==> config.mk <==
export PLATFORM = asap7
export DESIGN_NAME = dsram_master
export DESIGN_NICKNAME = d
export VERILOG_FILES = /design/src/rtl/dsram_master_pkg.sv /design/src/rtl/dsram_master_lane_fmt.sv /design/src/rtl/dsram_master.sv
export SDC_FILE = /design/constraint.sdc
export NUM_CORES = 1
export LEC_CHECK = 0
export BUFFER_PORTS_ARGS = -buffer_cell BUFx4_ASAP7_75t_R
export CORE_ASPECT_RATIO = 1.2
export CORE_UTILIZATION = 35
export CORNER = BC
export DETAILED_ROUTE_END_ITERATION = 7
export HOLD_SLACK_MARGIN = 2.0
export PLACE_DENSITY = 0.58
export SYNTH_ARGS = -nofsm -noshare
export SYNTH_HDL_FRONTEND = slang
export SYNTH_SLANG_ARGS = --single-unit
==> constraint.sdc <==
# times in ps, capacitances in fF
create_clock -name clk -period 260 [get_ports clk]
set_input_delay 13 -clock clk [delete_from_list [all_inputs] [get_ports clk]]
set_output_delay 13 -clock clk [all_outputs]
set_load 2 [all_outputs]
==> src/rtl/dsram_master_pkg.sv <==
// dsram_master_pkg: shared definitions for the data-SRAM initiator.
//   Access sizes, response error codes, FSM state encoding and small
//   helpers for the size byte-mask and the natural-alignment test.
package dsram_master_pkg;

    localparam logic [1:0] SIZE_B = 2'd0;
    localparam logic [1:0] SIZE_H = 2'd1;
    localparam logic [1:0] SIZE_W = 2'd2;
    localparam logic [1:0] SIZE_D = 2'd3;

    localparam logic [1:0] ERR_OK       = 2'd0;
    localparam logic [1:0] ERR_MISALIGN = 2'd1;
    localparam logic [1:0] ERR_RANGE    = 2'd2;

    typedef enum logic [1:0] {
        ST_IDLE = 2'd0,
        ST_RD   = 2'd1,
        ST_RESP = 2'd2
    } state_t;

    // Unshifted byte-enable pattern for an access of the given size.
    function automatic logic [7:0] size_mask(input logic [1:0] size);
        case (size)
            SIZE_B:  return 8'h01;
            SIZE_H:  return 8'h03;
            SIZE_W:  return 8'h0F;
            default: return 8'hFF;
        endcase
    endfunction

    // Natural alignment: the low log2(size) address bits must be zero.
    function automatic logic misaligned(input logic [1:0] size, input logic [2:0] lo);
        case (size)
            SIZE_H:  return lo[0];
            SIZE_W:  return |lo[1:0];
            SIZE_D:  return |lo;
            default: return 1'b0;
        endcase
    endfunction

endpackage

==> src/rtl/dsram_master_lane_fmt.sv <==
// dsram_master_lane_fmt: combinational lane formatter.
//   Store side: replicates the LSB-justified store data across all lanes and
//   produces the byte enables for the addressed lanes.
//   Load side: shifts the addressed lane down to bit 0, masks to the access
//   size and sign/zero-extends.
// Ports:
//   size        in  2   access size (B/H/W/D)
//   byte_off    in  3   byte offset within the 64-bit word
//   is_unsigned in  1   zero-extend loads (ignored for D)
//   wdata       in  64  store data, LSB-justified
//   rdata       in  64  raw SRAM read word
//   wdata_lanes out 64  replicated store data
//   byte_en     out 8   byte enables for the addressed lanes
//   load_data   out 64  extracted and extended load result
module dsram_master_lane_fmt
    import dsram_master_pkg::*;
(
    input  logic [1:0]  size,
    input  logic [2:0]  byte_off,
    input  logic        is_unsigned,
    input  logic [63:0] wdata,
    input  logic [63:0] rdata,
    output logic [63:0] wdata_lanes,
    output logic [7:0]  byte_en,
    output logic [63:0] load_data
);

    logic [63:0] shifted;
    logic        sign_ext;

    always_comb begin
        shifted  = rdata >> {byte_off, 3'b000};
        sign_ext = ~is_unsigned;
        byte_en  = size_mask(size) << byte_off;
        case (size)
            SIZE_B: begin
                wdata_lanes = {8{wdata[7:0]}};
                load_data   = {{56{sign_ext & shifted[7]}}, shifted[7:0]};
            end
            SIZE_H: begin
                wdata_lanes = {4{wdata[15:0]}};
                load_data   = {{48{sign_ext & shifted[15]}}, shifted[15:0]};
            end
            SIZE_W: begin
                wdata_lanes = {2{wdata[31:0]}};
                load_data   = {{32{sign_ext & shifted[31]}}, shifted[31:0]};
            end
            default: begin
                wdata_lanes = wdata;
                load_data   = shifted;
            end
        endcase
    end

endmodule

==> src/rtl/dsram_master.sv <==
// dsram_master: initiator for the 64-bit byte-enable data SRAM.
//   Turns sized load/store requests from the LSU into single SRAM cycles,
//   checks alignment and window range, and returns one response per request
//   with a single transaction outstanding.
// Ports:
//   clk, resetn                     clock, asynchronous active-low reset
//   req_valid/req_ready             request handshake
//   req_we, req_size, req_unsigned  store flag, size (B/H/W/D), load zero-extend
//   req_addr, req_wdata             byte address, LSB-justified store data
//   rsp_valid/rsp_ready             response handshake
//   rsp_rdata, rsp_err              load result, error code (ok/misalign/range)
//   sram_en, sram_we                SRAM enable and byte write enables
//   sram_addr, sram_wdata           SRAM word address and lane-aligned data
//   sram_rdata                      SRAM read data (cycle after the read)
//
// state   | meaning
// --------+------------------------------------------------------------
// ST_IDLE | ready for a request; SRAM driven combinationally on accept
// ST_RD   | SRAM read data arriving; extract lane into rsp_rdata
// ST_RESP | response held stable until rsp_ready
module dsram_master
    import dsram_master_pkg::*;
#(
    parameter int          SRAM_AW   = 14,
    parameter logic [63:0] BASE_ADDR = 64'h8000_0000
) (
    input  logic               clk,
    input  logic               resetn,
    input  logic               req_valid,
    output logic               req_ready,
    input  logic               req_we,
    input  logic [1:0]         req_size,
    input  logic               req_unsigned,
    input  logic [63:0]        req_addr,
    input  logic [63:0]        req_wdata,
    output logic               rsp_valid,
    input  logic               rsp_ready,
    output logic [63:0]        rsp_rdata,
    output logic [1:0]         rsp_err,
    output logic               sram_en,
    output logic [7:0]         sram_we,
    output logic [SRAM_AW-1:0] sram_addr,
    output logic [63:0]        sram_wdata,
    input  logic [63:0]        sram_rdata
);

    localparam logic [63:0] WIN_BYTES = 64'd1 << (SRAM_AW + 3);

    state_t             state;
    logic               ready_q;
    logic [1:0]         size_q;
    logic               unsigned_q;
    logic [2:0]         off_q;
    logic [SRAM_AW-1:0] addr_q;
    logic [63:0]        wdata_q;

    logic [63:0] offset;
    logic [1:0]  req_err;
    logic        accept;
    logic        access;
    logic [1:0]  fmt_size;
    logic [2:0]  fmt_off;
    logic        fmt_unsigned;
    logic [63:0] wdata_lanes;
    logic [7:0]  byte_en;
    logic [63:0] load_data;

    // Modular subtraction: an address below the base wraps to a huge offset,
    // so a single unsigned compare covers both ends of the window.
    assign offset = req_addr - BASE_ADDR;

    always_comb begin
        if (misaligned(req_size, req_addr[2:0])) begin
            req_err = ERR_MISALIGN;
        end else if (offset >= WIN_BYTES) begin
            req_err = ERR_RANGE;
        end else begin
            req_err = ERR_OK;
        end
    end

    // ready_q is only high in ST_IDLE, so it alone qualifies the accept.
    assign accept    = req_valid & ready_q;
    assign access    = accept & (req_err == ERR_OK);
    assign req_ready = ready_q;

    // The formatter is shared: in ST_RD it works on the captured load
    // attributes, otherwise on the live request.
    always_comb begin
        if (state == ST_RD) begin
            fmt_size     = size_q;
            fmt_off      = off_q;
            fmt_unsigned = unsigned_q;
        end else begin
            fmt_size     = req_size;
            fmt_off      = req_addr[2:0];
            fmt_unsigned = req_unsigned;
        end
    end

    dsram_master_lane_fmt u_lane_fmt (
        .size        (fmt_size),
        .byte_off    (fmt_off),
        .is_unsigned (fmt_unsigned),
        .wdata       (req_wdata),
        .rdata       (sram_rdata),
        .wdata_lanes (wdata_lanes),
        .byte_en     (byte_en),
        .load_data   (load_data)
    );

    assign sram_en    = access;
    assign sram_we    = (access & req_we) ? byte_en : 8'h00;
    assign sram_addr  = access ? offset[SRAM_AW+2:3] : addr_q;
    assign sram_wdata = access ? wdata_lanes : wdata_q;

    always_ff @(posedge clk or negedge resetn) begin
        if (!resetn) begin
            state      <= ST_IDLE;
            ready_q    <= 1'b0;
            rsp_valid  <= 1'b0;
            rsp_rdata  <= 64'd0;
            rsp_err    <= ERR_OK;
            size_q     <= SIZE_B;
            unsigned_q <= 1'b0;
            off_q      <= 3'd0;
            addr_q     <= '0;
            wdata_q    <= 64'd0;
        end else begin
            if (access) begin
                addr_q  <= offset[SRAM_AW+2:3];
                wdata_q <= wdata_lanes;
            end
            case (state)
                ST_IDLE: begin
                    ready_q <= 1'b1;
                    if (accept) begin
                        ready_q <= 1'b0;
                        if (req_err != ERR_OK || req_we) begin
                            state     <= ST_RESP;
                            rsp_valid <= 1'b1;
                            rsp_rdata <= 64'd0;
                            rsp_err   <= req_err;
                        end else begin
                            state      <= ST_RD;
                            size_q     <= req_size;
                            unsigned_q <= req_unsigned;
                            off_q      <= req_addr[2:0];
                        end
                    end
                end
                ST_RD: begin
                    state     <= ST_RESP;
                    rsp_valid <= 1'b1;
                    rsp_rdata <= load_data;
                    rsp_err   <= ERR_OK;
                end
                ST_RESP: begin
                    if (rsp_ready) begin
                        state     <= ST_IDLE;
                        ready_q   <= 1'b1;
                        rsp_valid <= 1'b0;
                        rsp_rdata <= 64'd0;
                        rsp_err   <= ERR_OK;
                    end
                end
                default: begin
                    state   <= ST_IDLE;
                    ready_q <= 1'b0;
                end
            endcase
        end
    end

endmodule

======== Yosys cells after proc, flatten, opt, wreduce, memory -nomap -nowiden ========
Cells that the tools add are included.
Widths: inputs -> output; s select.
cells by class
  eq/ne operators ......................... 10
  reduce and logical (&&, ||, !) cells .... 12
  add/sub/neg operators ................... 1
  magnitude comparators ................... 1
  multiplexer cells ....................... 30
  shifts and indexed selects .............. 2
  bitwise logic cells ..................... 9
operators by type and width
  cell                    count
  $pmux 64 s3             3
  $mux 64                 4
  $ge 64x18->1 const B    1
  $shr 64x6->64           1
  $sub 64x32->64 const B  1
  $pmux 8 s3              1
  $mux 2                  8
  $mux 14                 1
  $pmux 2 s3              2
  $pmux 1 s3              3
  $eq 2x2->1 const B      4
  $mux 8                  1
  $shl 8x3->8             1
  $and 1x1->1             6
  $eq 2x1->1 const B      3
  $logic_not 2->1         3
  $mux 1                  6
  $ne 2x2->1 const B      3
  $reduce_and 2->1        2
  $reduce_and 4->1        1
  $mux 3                  1
  $not 1->1               3
  $reduce_and 3->1        1
  $reduce_bool 3->1       1
  4 further kinds         4
storage, ports and cells
  output and inout port bits .............. 155
  bits of input ports ..................... 200
  register bits ........................... 154
  logic and storage cells ................. 75

======== Logic depth before layout (Yosys ltp) ========
Gate-level depths: netlist (run 1).
  word-level depth ........................ 9
  gate-level depth with buffers ........... 12

======== Hierarchy ========
Synthesis (run 1) repeated with hierarchy kept, for this count alone.
unflattened totals
  cell total of the unflattened synthesis .. 1245
  area, all modules ....................... 159.870 um2
modules (own cells, without submodules)
  module                 area each (um2)  sequential area each (um2)  times used  cells an instance
  dsram_master           100.398          58.378                      1           616
  dsram_master_lane_fmt  59.472           0.000                       1           629

======== Worst setup path after synthesis (run 1) ========
Ideal clock, no wire load.
  kind .................................... reg2reg
  from .................................... register state[0]
  to ...................................... register rsp_rdata[43]
  cell stages (with the launch flop) ...... 13
  data arrival time ....................... 285.3 ps
  buffers on the path ..................... 4
  path slack .............................. -41.0 ps
  setup time .............................. 15.8 ps
  cell sequence ........................... DFFASRHQNx1 > BUFx3 > INVx2 > AO21x1 > NAND2x1 > BUFx2 > AO21x1 > AO221x1 > AND4x1 > BUFx3 > BUFx3 > AOI211x1 > OAI22x1
between the ends
  cells in the longest elaborated chain, start to end .. 6
  elaborated cells on any way between the ends .. 21
  classes of those cells .................. eq/ne: 7; shift: 1; mux: 5; bitwise: 4; reduce/logical: 4
ends and longest elaborated chain
  item                                        RTL line                                                                               source
  from (decl)                                 dsram_master.sv:49                                                                     state_t state;
  from (signal assigned)                      dsram_master.sv:119                                                                    state <= ST_IDLE;
  from (signal assigned)                      dsram_master.sv:140                                                                    state <= ST_RESP;
  from (signal assigned)                      dsram_master.sv:145                                                                    state <= ST_RD;
  $eq 2x1->1                                  dsram_master.sv:90, dsram_master.sv:134
  $mux 3 or $mux 1 (tied branches)            dsram_master.sv:90                                                                     if (state == ST_RD) begin
  $shr 64x6->64 or $not 1->1 (tied branches)  dsram_master_lane_fmt.sv:32, dsram_master_lane_fmt.sv:33
  $and 1x1->1, on equally long branches       dsram_master_lane_fmt.sv:46, dsram_master_lane_fmt.sv:38, dsram_master_lane_fmt.sv:42
  $pmux 64 s3                                 dsram_master_lane_fmt.sv:35                                                            case (size)
  $pmux 64 s3                                 dsram_master.sv:134                                                                    case (state)
  to (signal assigned)                        dsram_master.sv:155                                                                    rsp_rdata <= load_data;
  to (decl)                                   dsram_master.sv:38                                                                     output logic [63:0] rsp_rdata,
Parallel ways exist; a longest one is shown, timed or not.
A chain may end at the register's enable or synchronous reset.

======== Worst setup path after layout (run 1) ========
  from .................................... input port req_addr[19]
  to ...................................... output port sram_wdata[6]
between the ends
  cells in the longest elaborated chain, start to end .. 7
ends and longest elaborated chain
  item             RTL line            source
  from (decl)      dsram_master.sv:34  input logic [63:0] req_addr,
  $sub 64x32->64   dsram_master.sv:70  assign offset = req_addr - BASE_ADDR;
  $ge 64x18->1     dsram_master.sv:75  end else if (offset >= WIN_BYTES) begin
  $mux 2           dsram_master.sv:75
  $mux 2           dsram_master.sv:73  if (misaligned(req_size, req_addr[2:0])) begin
  $logic_not 2->1  dsram_master.sv:84  assign access = accept & (req_err == ERR_OK);
  $and 1x1->1      dsram_master.sv:84
  $mux 64          --
  to (decl)        dsram_master.sv:43  output logic [63:0] sram_wdata,
No other way between the ends.

==> key figures, run 1 <==
Run status
  • Run status: finished, violations left
  • Failing checks: negative setup slack

Floorplan
  • Floorplan die height: 25.3 um
  • Starting density of the core: 0.352
  • Die Footprint: 542 um^2
  • Number of ports placed on the die boundary: 355
  • Core area: 450 um^2
  • Row Count: 86
  • Die W: 21.4 um

Drt
  • Via count normalized by instance count: 7.23
  • Length of routed M4 wiring: 773 um
  • Number of routed nets with antenna violations: 0
  • Post-Route WL: 6.04 mm
  • Detailed Route Iter0 Violations: 368
  • Vias after detailed routing: 16500
  • Length of routed M3 wiring: 3.00 mm
  • Drc violations: 0
  • Avg WL per Cell: 2.65 um
  • WL M2: 2.09 mm
  • First drt pass iteration count: 4

CTS
  • CTS clk-pin slew, worst paths: 14 ps
  • CTS sink count: 154
  • Worst-skew pair later-pin latency: 61 ps
  • Clock Root Buffer: BUFx8_ASAP7_75t_R
  • TritonCTS clock tree: built
  • CTS Buf Count: 17
  • Max H-tree Level: 4
  • Maximum buffer depth of the clock tree: 2

Job
  • Max-cap check violation count: 0

Layout
  • Storage cell area: 58.4 um^2
  • Area delta synth->final: 63.1%
  • Proportion of layout cells with a drive suffix above 1: 0.540
  • Most frequent cells in the layout: BUFx4_ASAP7_75t_R, BUFx3_ASAP7_75t_R, AO21x1_ASAP7_75t_R, BUFx2_ASAP7_75t_R
  • Post-layout net count: 2291
  • Multi-input combinational cell area: 90.0 um^2
  • Number of antenna cells inserted: 0
  • Final instance area: 258 um^2
  • Fillcell total: 2344
  • Most frequent standard cell in the layout excluding fill and tap cells: BUFx4_ASAP7_75t_R

GRT
  • Total track usage: 0.130
  • Total congestion overflow after global routing: 0
  • Via count of the first global-routing pass: 15000
  • Pin count of the biggest net entering global routing: 49
  • Global-route wire length before repair: 8.70 mm

Timing
  • Max Slew Vio Count: 0
  • Sum of negative setup slack: -7734 ps
  • Worst slew margin: 0.667
  • Final Hold Vio Count: 0
  • Unrepaired setup endpoints after global routing: true
  • Fin crit period: 328 ps
  • Worst Tran Pin Value: 106 ps
  • Smallest hold slack: 4.62 ps
  • Tcrit/Tclk final: 1.26
  • Fin Clk Skew: 4.90 ps
  • Max Clock Freq: 3050 MHz
  • Final worst setup slack: -68.1 ps
  • Setup violation total in the final timing report: 165

Min path
  • Class of the most critical hold timing path: in2reg
  • End point of the worst hold path: rsp_rdata[43]
  • Startpoint of the most critical hold path: sram_rdata[51]
  • Min-Delay Path Depth: 5

Setup path
  • Path type of the worst setup path: in2out
  • Worst Path Required: 247 ps
  • CP Launch Type: primary input
  • Capturing point of the worst reg2reg path: rsp_rdata[57]
  • Setup slack of the worst register-to-register path: -58 ps
  • Standard cell with the maximum stage delay on the critical path: OR5x2_ASAP7_75t_R
  • Cell count of the worst reg-to-reg path: 15
  • CP Capture Type: primary output
  • Source of the critical timing path: req_addr[19]
  • Highest net fanout along the worst path: 11
  • FF-to-FF Start: state[0]
  • Cells along the critical path: BUFx6f, OR4x1, OR5x1, OR4x1, OR5x1, OR5x1, OR5x2, BUFx6f, BUFx6f, BUFx4f, OA21x2, BUFx4
  • Crit path largest cell delay: 42 ps
  • Arrival time at the worst endpoint: 315 ps

Placed design
  • Pre-CTS setup slack: -71.2 ps
  • RD Place Congestion: 0.610
  • Sum of net half-perimeters after detailed placement: 4.35 mm
  • Post-detailed-placement cell area: 217 um^2
  • Buffers on Ports: 354

Power
  • Cell-internal power: 1.83 mW
  • Power after layout: 2.77 mW
  • Worst ir drop on vdd: 0.00652 V
  • NetSw: 0.939 mW
  • Share of total power in sequential cells: 0.242
  • Leakage power of the design: 196 nW
  • Proportion of total power due to net switching: 0.339
  • PwrDens: 10700 nW/um^2
  • Combinational group share of total power: 0.339
  • Clock network power share: 0.418

Yosys
  • Synthesized area per cell: 0.130 um^2
  • Number of library cell types mapped by synthesis: 34
  • Cell types occupying the most area after synthesis: DFFASRHQNx1_ASAP7_75t_R, AO21x1_ASAP7_75t_R, OA21x2_ASAP7_75t_R
  • Cell accounting for the most synthesized area: DFFASRHQNx1_ASAP7_75t_R
  • Proportion of synthesized chip area in sequential cells: 0.368
  • Combined area of all synthesized cells: 158 um^2
  • Fraction of post-synthesis cell area in the top cell type by area: 0.368
  • Yosys warning count: 1
  • Number of synthesized register bits: 154
  • Synthesized netlist cell count: 1220
[worst max-delay path, delay by kind of cell]
kind            cells  cell delay (ps)
compound gates      1               20
buf+inv             5               86
simple gates        6              187
[through the flow]
stage           util  cells
6_report       0.574   2276
5_1_grt        0.574   2276
4_1_cts        0.564   2255
3_5_place_dp   0.482   1986
3_3_place_gp   0.482   1986
2_1_floorplan      -   1373
[kinds of logic after synthesis]
logic type	count (synthesis)	synth area share
DFF	154	0.368
buffers and inverters	198	0.0850
xor gates and xnor gates	3	0.00313
AOI/OAI and AO/OA	476	0.322
and+or+nand+nor	388	0.221
other	1	0.000276
[layout make-up]
class	count	share of cell area
well taps	172	0.0194
clock inverters	14	0.0136
flip-flops and latches	154	0.226
inverters	88	0.0151
clock buffers	18	0.0214
repair buffers	808	0.330
multi-input cells	868	0.348
tie cells	154	0.0261
[metal layers]
| layer | GRT usage | part of all wire | vias up |
|---|---|---|---|
| M7 | 0 | 0 | - |
| M6 | 0 | 0 | 0 |
| M5 | 0.0297 | 0.028 | 0 |
| M4 | 0.0465 | 0.13 | 181 |
| M3 | 0.268 | 0.50 | 1279 |
| M2 | 0.289 | 0.35 | 8980 |
| M1 | - | - | 6012 |
[cells in the mapped netlist]
cell type                count
AO33x2_ASAP7_75t_R           2
OA21x2_ASAP7_75t_R         131
AND3x1_ASAP7_75t_R         103
BUFx2_ASAP7_75t_R           89
AO32x1_ASAP7_75t_R          62
NAND2x1_ASAP7_75t_R        109
AO22x1_ASAP7_75t_R          11
BUFx12f_ASAP7_75t_R          7
OR2x2_ASAP7_75t_R           30
OR3x1_ASAP7_75t_R           33
AOI211x1_ASAP7_75t_R        18
OAI21x1_ASAP7_75t_R          5
OR5x1_ASAP7_75t_R            8
AND2x2_ASAP7_75t_R          55
AOI21x1_ASAP7_75t_R         20
DFFASRHQNx1_ASAP7_75t_R    154
OAI22x1_ASAP7_75t_R         11
BUFx6f_ASAP7_75t_R           1
AND5x1_ASAP7_75t_R           2
AO21x1_ASAP7_75t_R         169
AO221x1_ASAP7_75t_R         14
OR4x1_ASAP7_75t_R           28
XOR2x2_ASAP7_75t_R           2
OA22x2_ASAP7_75t_R           9
OA211x2_ASAP7_75t_R         23
BUFx3_ASAP7_75t_R           13
AOI22x1_ASAP7_75t_R          1
INVx2_ASAP7_75t_R            1
NOR3x1_ASAP7_75t_R           4
TIEHIx1_ASAP7_75t_R          1
XNOR2x1_ASAP7_75t_R          1
INVx1_ASAP7_75t_R           87
NOR2x1_ASAP7_75t_R           6
AND4x1_ASAP7_75t_R          10
[worst max-delay path by stage]
stage	cells past startpoint	end
after global placement	12	sram_addr[9]
after global routing	13	sram_wdata[42]
after detailed placement	12	sram_addr[9]
after CTS	12	sram_wdata[46]
after floorplan	11	addr_q[4]
final	12	sram_wdata[6]
[registers in the layout, indices dropped and copies added (netlist names)]
register,count
off_q,3
size_q,2
unsigned_q,1
rsp_err,2
addr_q,14
rsp_rdata,64
req_ready,1
rsp_valid,1
wdata_q,64
state,2
[power groups by stage]
stage                     registers [mW]  logic [mW]  clock network, mW
after detailed placement           0.689       0.792                  0
after CTS                          0.673       0.910               1.17
after global routing               0.672       0.971               1.21
after global placement             0.689       0.790                  0
after floorplan                    0.689       0.483                  0
final                              0.672       0.941               1.16
[timing repair]
item | CTS | global route
setup buffers | 63 | 19
gates cloned | 21 | 6
hold buffers | 159 | 0
endpoints found under the hold margin | 175 | 0
endpoints found under the setup margin | 161 | 185
pin swaps | 51 | 44
resized for setup | 242 | 75
Power figures use the tool's default switching activity.
==> inputs of run 2 (changes only) <==
--- a/config.mk
+++ b/config.mk
@@ -12,6 +12,7 @@
 export DETAILED_ROUTE_END_ITERATION = 7
 export HOLD_SLACK_MARGIN = 2.0
 export PLACE_DENSITY = 0.58
+export SETUP_SLACK_MARGIN = 50.0
 export SYNTH_ARGS = -nofsm -noshare
 export SYNTH_HDL_FRONTEND = slang
 export SYNTH_SLANG_ARGS = --single-unit
==> key figures, run 2 (synthesized netlist as in run 1, its figures left out) <==
Run status
  • Run status: finished, violations left
  • Failing checks: negative setup slack

CTS
  • Max H-tree Level: 4 (unchanged)
  • TritonCTS clock tree: built
  • Worst-skew pair later-pin latency: 62 ps (about the same)
  • CTS Buf Count: 17 (unchanged)
  • CTS clk-pin slew, worst paths: 11 ps (-3 ps)
  • Maximum buffer depth of the clock tree: 2 (unchanged)
  • Clock Root Buffer: BUFx8_ASAP7_75t_R
  • CTS sink count: 154 (unchanged)

Setup path
  • FF-to-FF Start: state[1]
  • Setup slack of the worst register-to-register path: -66 ps (-9 ps)
  • Worst Path Required: 247 ps (about the same)
  • CP Capture Type: primary output
  • Cells along the critical path: BUFx4, OR4x2, OR4x1, OR2x2, XNOR2x1, OR5x1, OR5x2, BUFx6f, BUFx12f, BUFx12f, NAND2x1, OA21x2, BUFx4
  • Cell count of the worst reg-to-reg path: 14 (-1)
  • Crit path largest cell delay: 42 ps (about the same)
  • CP Launch Type: primary input
  • Highest net fanout along the worst path: 6 (-5)
  • Standard cell with the maximum stage delay on the critical path: OR5x2_ASAP7_75t_R
  • Arrival time at the worst endpoint: 317 ps (+2 ps)
  • Path type of the worst setup path: in2out
  • Cell family with most CP delay: simple AND/OR/NAND/NOR gates
  • Capturing point of the worst reg2reg path: rsp_rdata[49]
  • Number of buffer and inverter instances along the worst setup path: 5 (unchanged)

Drt
  • Avg WL per Cell: 2.61 um (-1.7%)
  • Drc violations: 0 (unchanged)
  • First drt pass iteration count: 4 (unchanged)
  • Detailed Route Iter0 Violations: 504 (+37%)
  • Number of routed nets with antenna violations: 0 (unchanged)
  • Via count normalized by instance count: 7.27 (+0.54%)
  • Post-Route WL: 5.91 mm (-2.0%)
  • Vias after detailed routing: 16500 (+0.19%)

Timing
  • Final worst setup slack: -69.8 ps (-1.69 ps)
  • Worst slew margin: 0.494 (-0.173)
  • Fin crit period: 330 ps (+1.69 ps)
  • Worst Tran Pin Value: 162 ps (+55.4 ps)
  • Tcrit/Tclk final: 1.27 (+0.00651)
  • Final Hold Vio Count: 0 (unchanged)
  • Unrepaired setup endpoints after global routing: true
  • Max Clock Freq: 3030 MHz (-0.51%)
  • Max Slew Vio Count: 0 (unchanged)
  • Setup violation total in the final timing report: 167 (+1.2%)
  • Fin Clk Skew: 6.10 ps (+1.20 ps)
  • Sum of negative setup slack: -8565 ps (-831 ps)

GRT
  • Pin count of the biggest net entering global routing: 49 (unchanged)
  • Total track usage: 0.127 (-0.00326)
  • Via count of the first global-routing pass: 14600 (-2.7%)
  • Global-route wire length before repair: 8.57 mm (-1.5%)
  • Total congestion overflow after global routing: 0 (unchanged)

Layout
  • Number of antenna cells inserted: 0 (unchanged)
  • Multi-input combinational cell area: 89.8 um^2 (-0.21%)
  • Most frequent cells in the layout: BUFx4_ASAP7_75t_R, BUFx2_ASAP7_75t_R, BUFx3_ASAP7_75t_R, AO21x1_ASAP7_75t_R
  • Top flop regs: rsp_rdata (64), wdata_q (64), addr_q (14)
  • Proportion of layout cells with a drive suffix above 1: 0.539 (-0.000802)
  • Fillcell total: 2384 (+1.7%)
  • Storage cell area: 58.4 um^2 (unchanged)
  • Most frequent standard cell in the layout excluding fill and tap cells: BUFx4_ASAP7_75t_R
  • Post-layout net count: 2283 (-0.35%)
  • Area delta synth->final: 60.3%

Power
  • PwrDens: 10900 nW/um^2 (+1.4%)
  • Combinational group share of total power: 0.344 (+0.005)
  • Power after layout: 2.76 mW (-0.31%)
  • NetSw: 0.909 mW (-3.2%)
  • Cell-internal power: 1.86 mW (+1.2%)
  • Share of total power in sequential cells: 0.243 (about the same)
  • Proportion of total power due to net switching: 0.329 (-0.00981)
  • Leakage power of the design: 187 nW (-4.6%)
  • Clock network power share: 0.413 (-0.005)
  • Worst ir drop on vdd: 0.00534 V (-18%)

Floorplan
  • Starting density of the core: 0.352 (unchanged)
  • Die Footprint: 542 um^2 (unchanged)
  • Row Count: 86 (unchanged)
  • Number of ports placed on the die boundary: 355 (unchanged)
  • Die W: 21.4 um (unchanged)
  • Floorplan die height: 25.3 um (unchanged)
  • Core area: 450 um^2 (unchanged)

Min path
  • End point of the worst hold path: addr_q[4]
  • Class of the most critical hold timing path: in2reg
  • Startpoint of the most critical hold path: req_addr[7]
  • Min-Delay Path Depth: 5 (unchanged)

Placed design
  • Sum of net half-perimeters after detailed placement: 4.34 mm (-0.27%)
  • Buffers on Ports: 354 (unchanged)
  • RD Place Congestion: 0.591 (-3.2%)

Job
  • Max-cap check violation count: 0 (unchanged)
-- run 2: changes by cell type in the layout (fill, tap and decap cells not counted), moves of 5 or more --
cell,change
BUFx4_ASAP7_75t_R,+33
BUFx6f_ASAP7_75t_R,-25
BUFx3_ASAP7_75t_R,-17
BUFx2_ASAP7_75t_R,+16
BUFx4f_ASAP7_75t_R,-8
BUFx12f_ASAP7_75t_R,-7
AND2x4_ASAP7_75t_R,-6
AND2x2_ASAP7_75t_R,+5
-- run 2: timing repair --
item                                   4_1_cts  5_1_grt
pin swaps                                   24       61
setup buffers                               41       38
hold buffers                               168        1
gates cloned                                 7       11
endpoints found under the hold margin      137        1
resized for setup                          125      112
setup endpoints to repair                  238      238
-- run 2: area by class of cell --
type	count	area share
Multi-Input combinational cell	868	0.353
Clock inverter	12	0.00827
Sequential cell	154	0.230
Inverter	88	0.0156
Clock buffer	20	0.0230
Tie cell	154	0.0265
Timing Repair Buffer	800	0.324
Tap cell	172	0.0197
-- run 2: stage by stage --
stage	worst slack (ps)	utilization	std cells	hold slack (ps)	area, um^2
after floorplan	-14.9	-	1373	-3.90	169
after global placement	-67.2	0.480	1970	32.1	216
after detailed placement	-69.8	0.480	1970	32.1	216
after CTS	-66.5	0.545	2218	2.02	245
after global routing	-76.3	0.564	2268	2.07	254
final	-69.8	0.564	2268	3.87	254
-- run 2: worst register-to-register path: stages, from the launching register on --
cell	delay, ps
DFFASRHQNx1_ASAP7_75t_R	43
BUFx3_ASAP7_75t_R	19
BUFx6f_ASAP7_75t_R	14
BUFx6f_ASAP7_75t_R	12
AO21x2_ASAP7_75t_R	20
BUFx6f_ASAP7_75t_R	15
BUFx6f_ASAP7_75t_R	14
AND3x1_ASAP7_75t_R	14
OA21x2_ASAP7_75t_R	18
OR3x1_ASAP7_75t_R	23
AO33x2_ASAP7_75t_R	45
BUFx6f_ASAP7_75t_R	24
BUFx6f_ASAP7_75t_R	13
OR3x1_ASAP7_75t_R	20
AO32x1_ASAP7_75t_R	24
-- run 2: routing by layer --
layer  global-route usage  up-vias  wire, um
M7                      0        -         0
M3                  0.257     1204      2910
M6                      0        0         0
M5                 0.0275        0       175
M2                  0.288     9109      2120
M1                      -     5997         -
M4                 0.0455      173       709
-- run 2: worst max path at each step --
stage,startpoint,to,slack [ps],depth (start not counted)
final,req_addr[36],sram_wdata[36],-70,13
after global routing,req_addr[23],sram_wdata[36],-76,13
after CTS,req_addr[23],sram_wdata[17],-67,12
after detailed placement,req_addr[36],sram_wdata[4],-70,12
after global placement,req_addr[36],sram_wdata[5],-67,12
after floorplan,req_addr[36],addr_q[4],-15,11
-- run 2: power by group through the flow --
stage	Clock (mW)	Sequential (mW)	Combinational [mW]
6_report	1.14	0.673	0.950
5_1_grt	1.18	0.673	0.982
4_1_cts	1.15	0.674	0.900
3_5_place_dp	0	0.688	0.792
3_3_place_gp	0	0.688	0.790
2_1_floorplan	0	0.689	0.501
==> inputs of run 3 (changes only) <==
--- a/config.mk
+++ b/config.mk
@@ -10,6 +10,7 @@
 export CORE_UTILIZATION = 35
 export CORNER = BC
 export DETAILED_ROUTE_END_ITERATION = 7
+export GPL_TIMING_DRIVEN = 0
 export HOLD_SLACK_MARGIN = 2.0
 export PLACE_DENSITY = 0.58
 export SETUP_SLACK_MARGIN = 50.0
==> key figures, run 3 (synthesized netlist as in run 1, its figures left out) <==
Run status
  • Run status: finished, violations left
  • Failing checks: negative setup slack

Floorplan
  • Number of ports placed on the die boundary: 355 (unchanged)
  • Core area: 450 um^2 (unchanged)
  • Die W: 21.4 um (unchanged)
  • Floorplan die height: 25.3 um (unchanged)
  • Row Count: 86 (unchanged)
  • Starting density of the core: 0.352 (unchanged)
  • Die Footprint: 542 um^2 (unchanged)

Setup path
  • Worst Path Required: 247 ps (about the same)
  • CP Capture Type: primary output
  • Arrival time at the worst endpoint: 319 ps (+2 ps)
  • Highest net fanout along the worst path: 6 (unchanged)
  • CP Launch Type: primary input
  • Path type of the worst setup path: in2out

Timing
  • Tcrit/Tclk final: 1.28 (+0.00654)
  • Final Hold Vio Count: 0 (unchanged)
  • Setup violation total in the final timing report: 195 (+17%)
  • Worst Tran Pin Value: 119 ps (-42.5 ps)
  • Worst slew margin: 0.627 (+0.133)
  • Fin Clk Skew: 4.46 ps (-1.64 ps)
  • Final worst setup slack: -71.5 ps (-1.70 ps)
  • Max Clock Freq: 3020 MHz (-0.51%)
  • Max Slew Vio Count: 0 (unchanged)
  • Smallest hold slack: 5.02 ps (+1.15 ps)
  • Unrepaired setup endpoints after global routing: true
  • Fin crit period: 332 ps (+1.70 ps)

CTS
  • CTS clk-pin slew, worst paths: 11 ps (about the same)
  • Max H-tree Level: 4 (unchanged)
  • Clock Root Buffer: BUFx8_ASAP7_75t_R
  • CTS sink count: 154 (unchanged)
  • CTS Buf Count: 17 (unchanged)
  • TritonCTS clock tree: built
  • Maximum buffer depth of the clock tree: 2 (unchanged)
  • Worst-skew pair later-pin latency: 61 ps (about the same)

Min path
  • Class of the most critical hold timing path: in2reg

Drt
  • Drc violations: 0 (unchanged)
  • First drt pass iteration count: 4 (unchanged)
  • Number of routed nets with antenna violations: 0 (unchanged)
  • Post-Route WL: 6.34 mm (+7.1%)
  • Via count normalized by instance count: 7.35 (+1.2%)
  • Avg WL per Cell: 2.80 um (+7.4%)
  • Vias after detailed routing: 16600 (+0.94%)
  • Detailed Route Iter0 Violations: 325 (-36%)

Layout
  • Number of antenna cells inserted: 0 (unchanged)
  • Area delta synth->final: 66.3%
  • Most frequent standard cell in the layout excluding fill and tap cells: BUFx4_ASAP7_75t_R
  • Proportion of layout cells with a drive suffix above 1: 0.563 (+0.0242)
  • Final instance area: 263 um^2 (+3.7%)
  • Most frequent cells in the layout: BUFx4_ASAP7_75t_R, BUFx2_ASAP7_75t_R, AO21x1_ASAP7_75t_R, DFFASRHQNx1_ASAP7_75t_R, TIEHIx1_ASAP7_75t_R
  • Fraction of the core area covered by cells at the end of the flow: 0.585 (+0.0210)
  • Top flop regs: rsp_rdata (64), wdata_q (64), addr_q (14)
  • Post-layout net count: 2278 (-0.22%)

Power
  • Worst ir drop on vdd: 0.00650 V (+22%)
  • Leakage power of the design: 207 nW (+10%)
  • PwrDens: 10600 nW/um^2 (-2.4%)

Placed design
  • RD Place Congestion: 0.594 (+0.61%)
  • Sum of net half-perimeters after detailed placement: 4.66 mm (+7.3%)
  • Buffers on Ports: 353 (-0.28%)
  • Post-detailed-placement cell area: 210 um^2 (-2.8%)
  • Pre-CTS setup slack: -77.0 ps (-7.13 ps)

GRT
  • Pin count of the biggest net entering global routing: 155 (+220%)
  • Global-route wire length before repair: 8.94 mm (+4.4%)
  • Via count of the first global-routing pass: 14900 (+2.1%)
  • Total congestion overflow after global routing: 0 (unchanged)
  • Total track usage: 0.135 (+0.00805)

Job
  • Max-cap check violation count: 0 (unchanged)
[run 3: worst max-delay path, cell delays in order]
cell                 delay, ps
BUFx6f_ASAP7_75t_R           9
OR4x1_ASAP7_75t_R           26
BUFx3_ASAP7_75t_R           17
OR4x1_ASAP7_75t_R           27
BUFx3_ASAP7_75t_R           16
OR4x1_ASAP7_75t_R           22
AO21x1_ASAP7_75t_R          20
OR2x2_ASAP7_75t_R           19
OR5x2_ASAP7_75t_R           45
BUFx6f_ASAP7_75t_R          20
BUFx4f_ASAP7_75t_R          20
BUFx12f_ASAP7_75t_R         16
NAND2x1_ASAP7_75t_R          7
OA21x2_ASAP7_75t_R          18
BUFx4_ASAP7_75t_R           19
[run 3: metal layers]
| metal | routed length [um] | part of all wire | up-vias | track usage |
|---|---|---|---|---|
| M1 | - | - | 5986 | - |
| M2 | 2160 | 0.34 | 9059 | 0.290 |
| M3 | 3170 | 0.50 | 1393 | 0.283 |
| M4 | 803 | 0.13 | 200 | 0.0479 |
| M5 | 204 | 0.032 | 0 | 0.0341 |
| M6 | 0 | 0 | 0 | 0 |
| M7 | 0 | 0 | - | 0 |
[run 3: stage by stage]
step	setup TNS, ps	power, mW	instances
CTS	-7479	2.75	2210
finish	-8563	2.80	2263
global route	-9399	2.87	2263
floorplan	-2323	1.19	1373
detailed placement	-11588	1.45	1898
global placement	-11461	1.45	1898
[run 3: final cells by class]
type | instances | area [um^2]
buffer | 110 | 16.6
fill | 2354 | 187
timing repair inverter | 1 | 0.0875
timing repair buffer | 685 | 71.1
sequential | 154 | 58.4
clock buffer | 17 | 5.31
tie | 154 | 6.74
multi-input combinational | 867 | 92.1
tap | 172 | 5.02
clock inverter | 15 | 4.11
inverter | 88 | 3.98
[run 3: repair_timing]
action,in CTS,in global routing
hold endpoints to repair,91,30
hold buffers,162,4
pin swaps,105,48
cloned,22,10
setup buffers,96,37
resized for setup,331,120
endpoints found under the setup margin,237,239
[run 3: final timing paths]
check	end	slack, ps	start	depth (start not counted)
min in group asynchronous	wdata_q[17]	8	resetn	5
max in group asynchronous	wdata_q[11]	199	resetn	5
worst max register to register	rsp_rdata[35]	-57	state[1]	13
worst min register to register	rsp_rdata[45]	39	rsp_rdata[45]	1
worst max-delay path	sram_wdata[14]	-72	req_addr[36]	15
worst min-delay path	rsp_rdata[7]	5	sram_rdata[7]	5
[run 3: power breakdown]
group	switching, mW	internal, mW
sequential	0.00570	0.668
clock	0.506	0.648
combinational	0.456	0.515
total	0.967	1.83
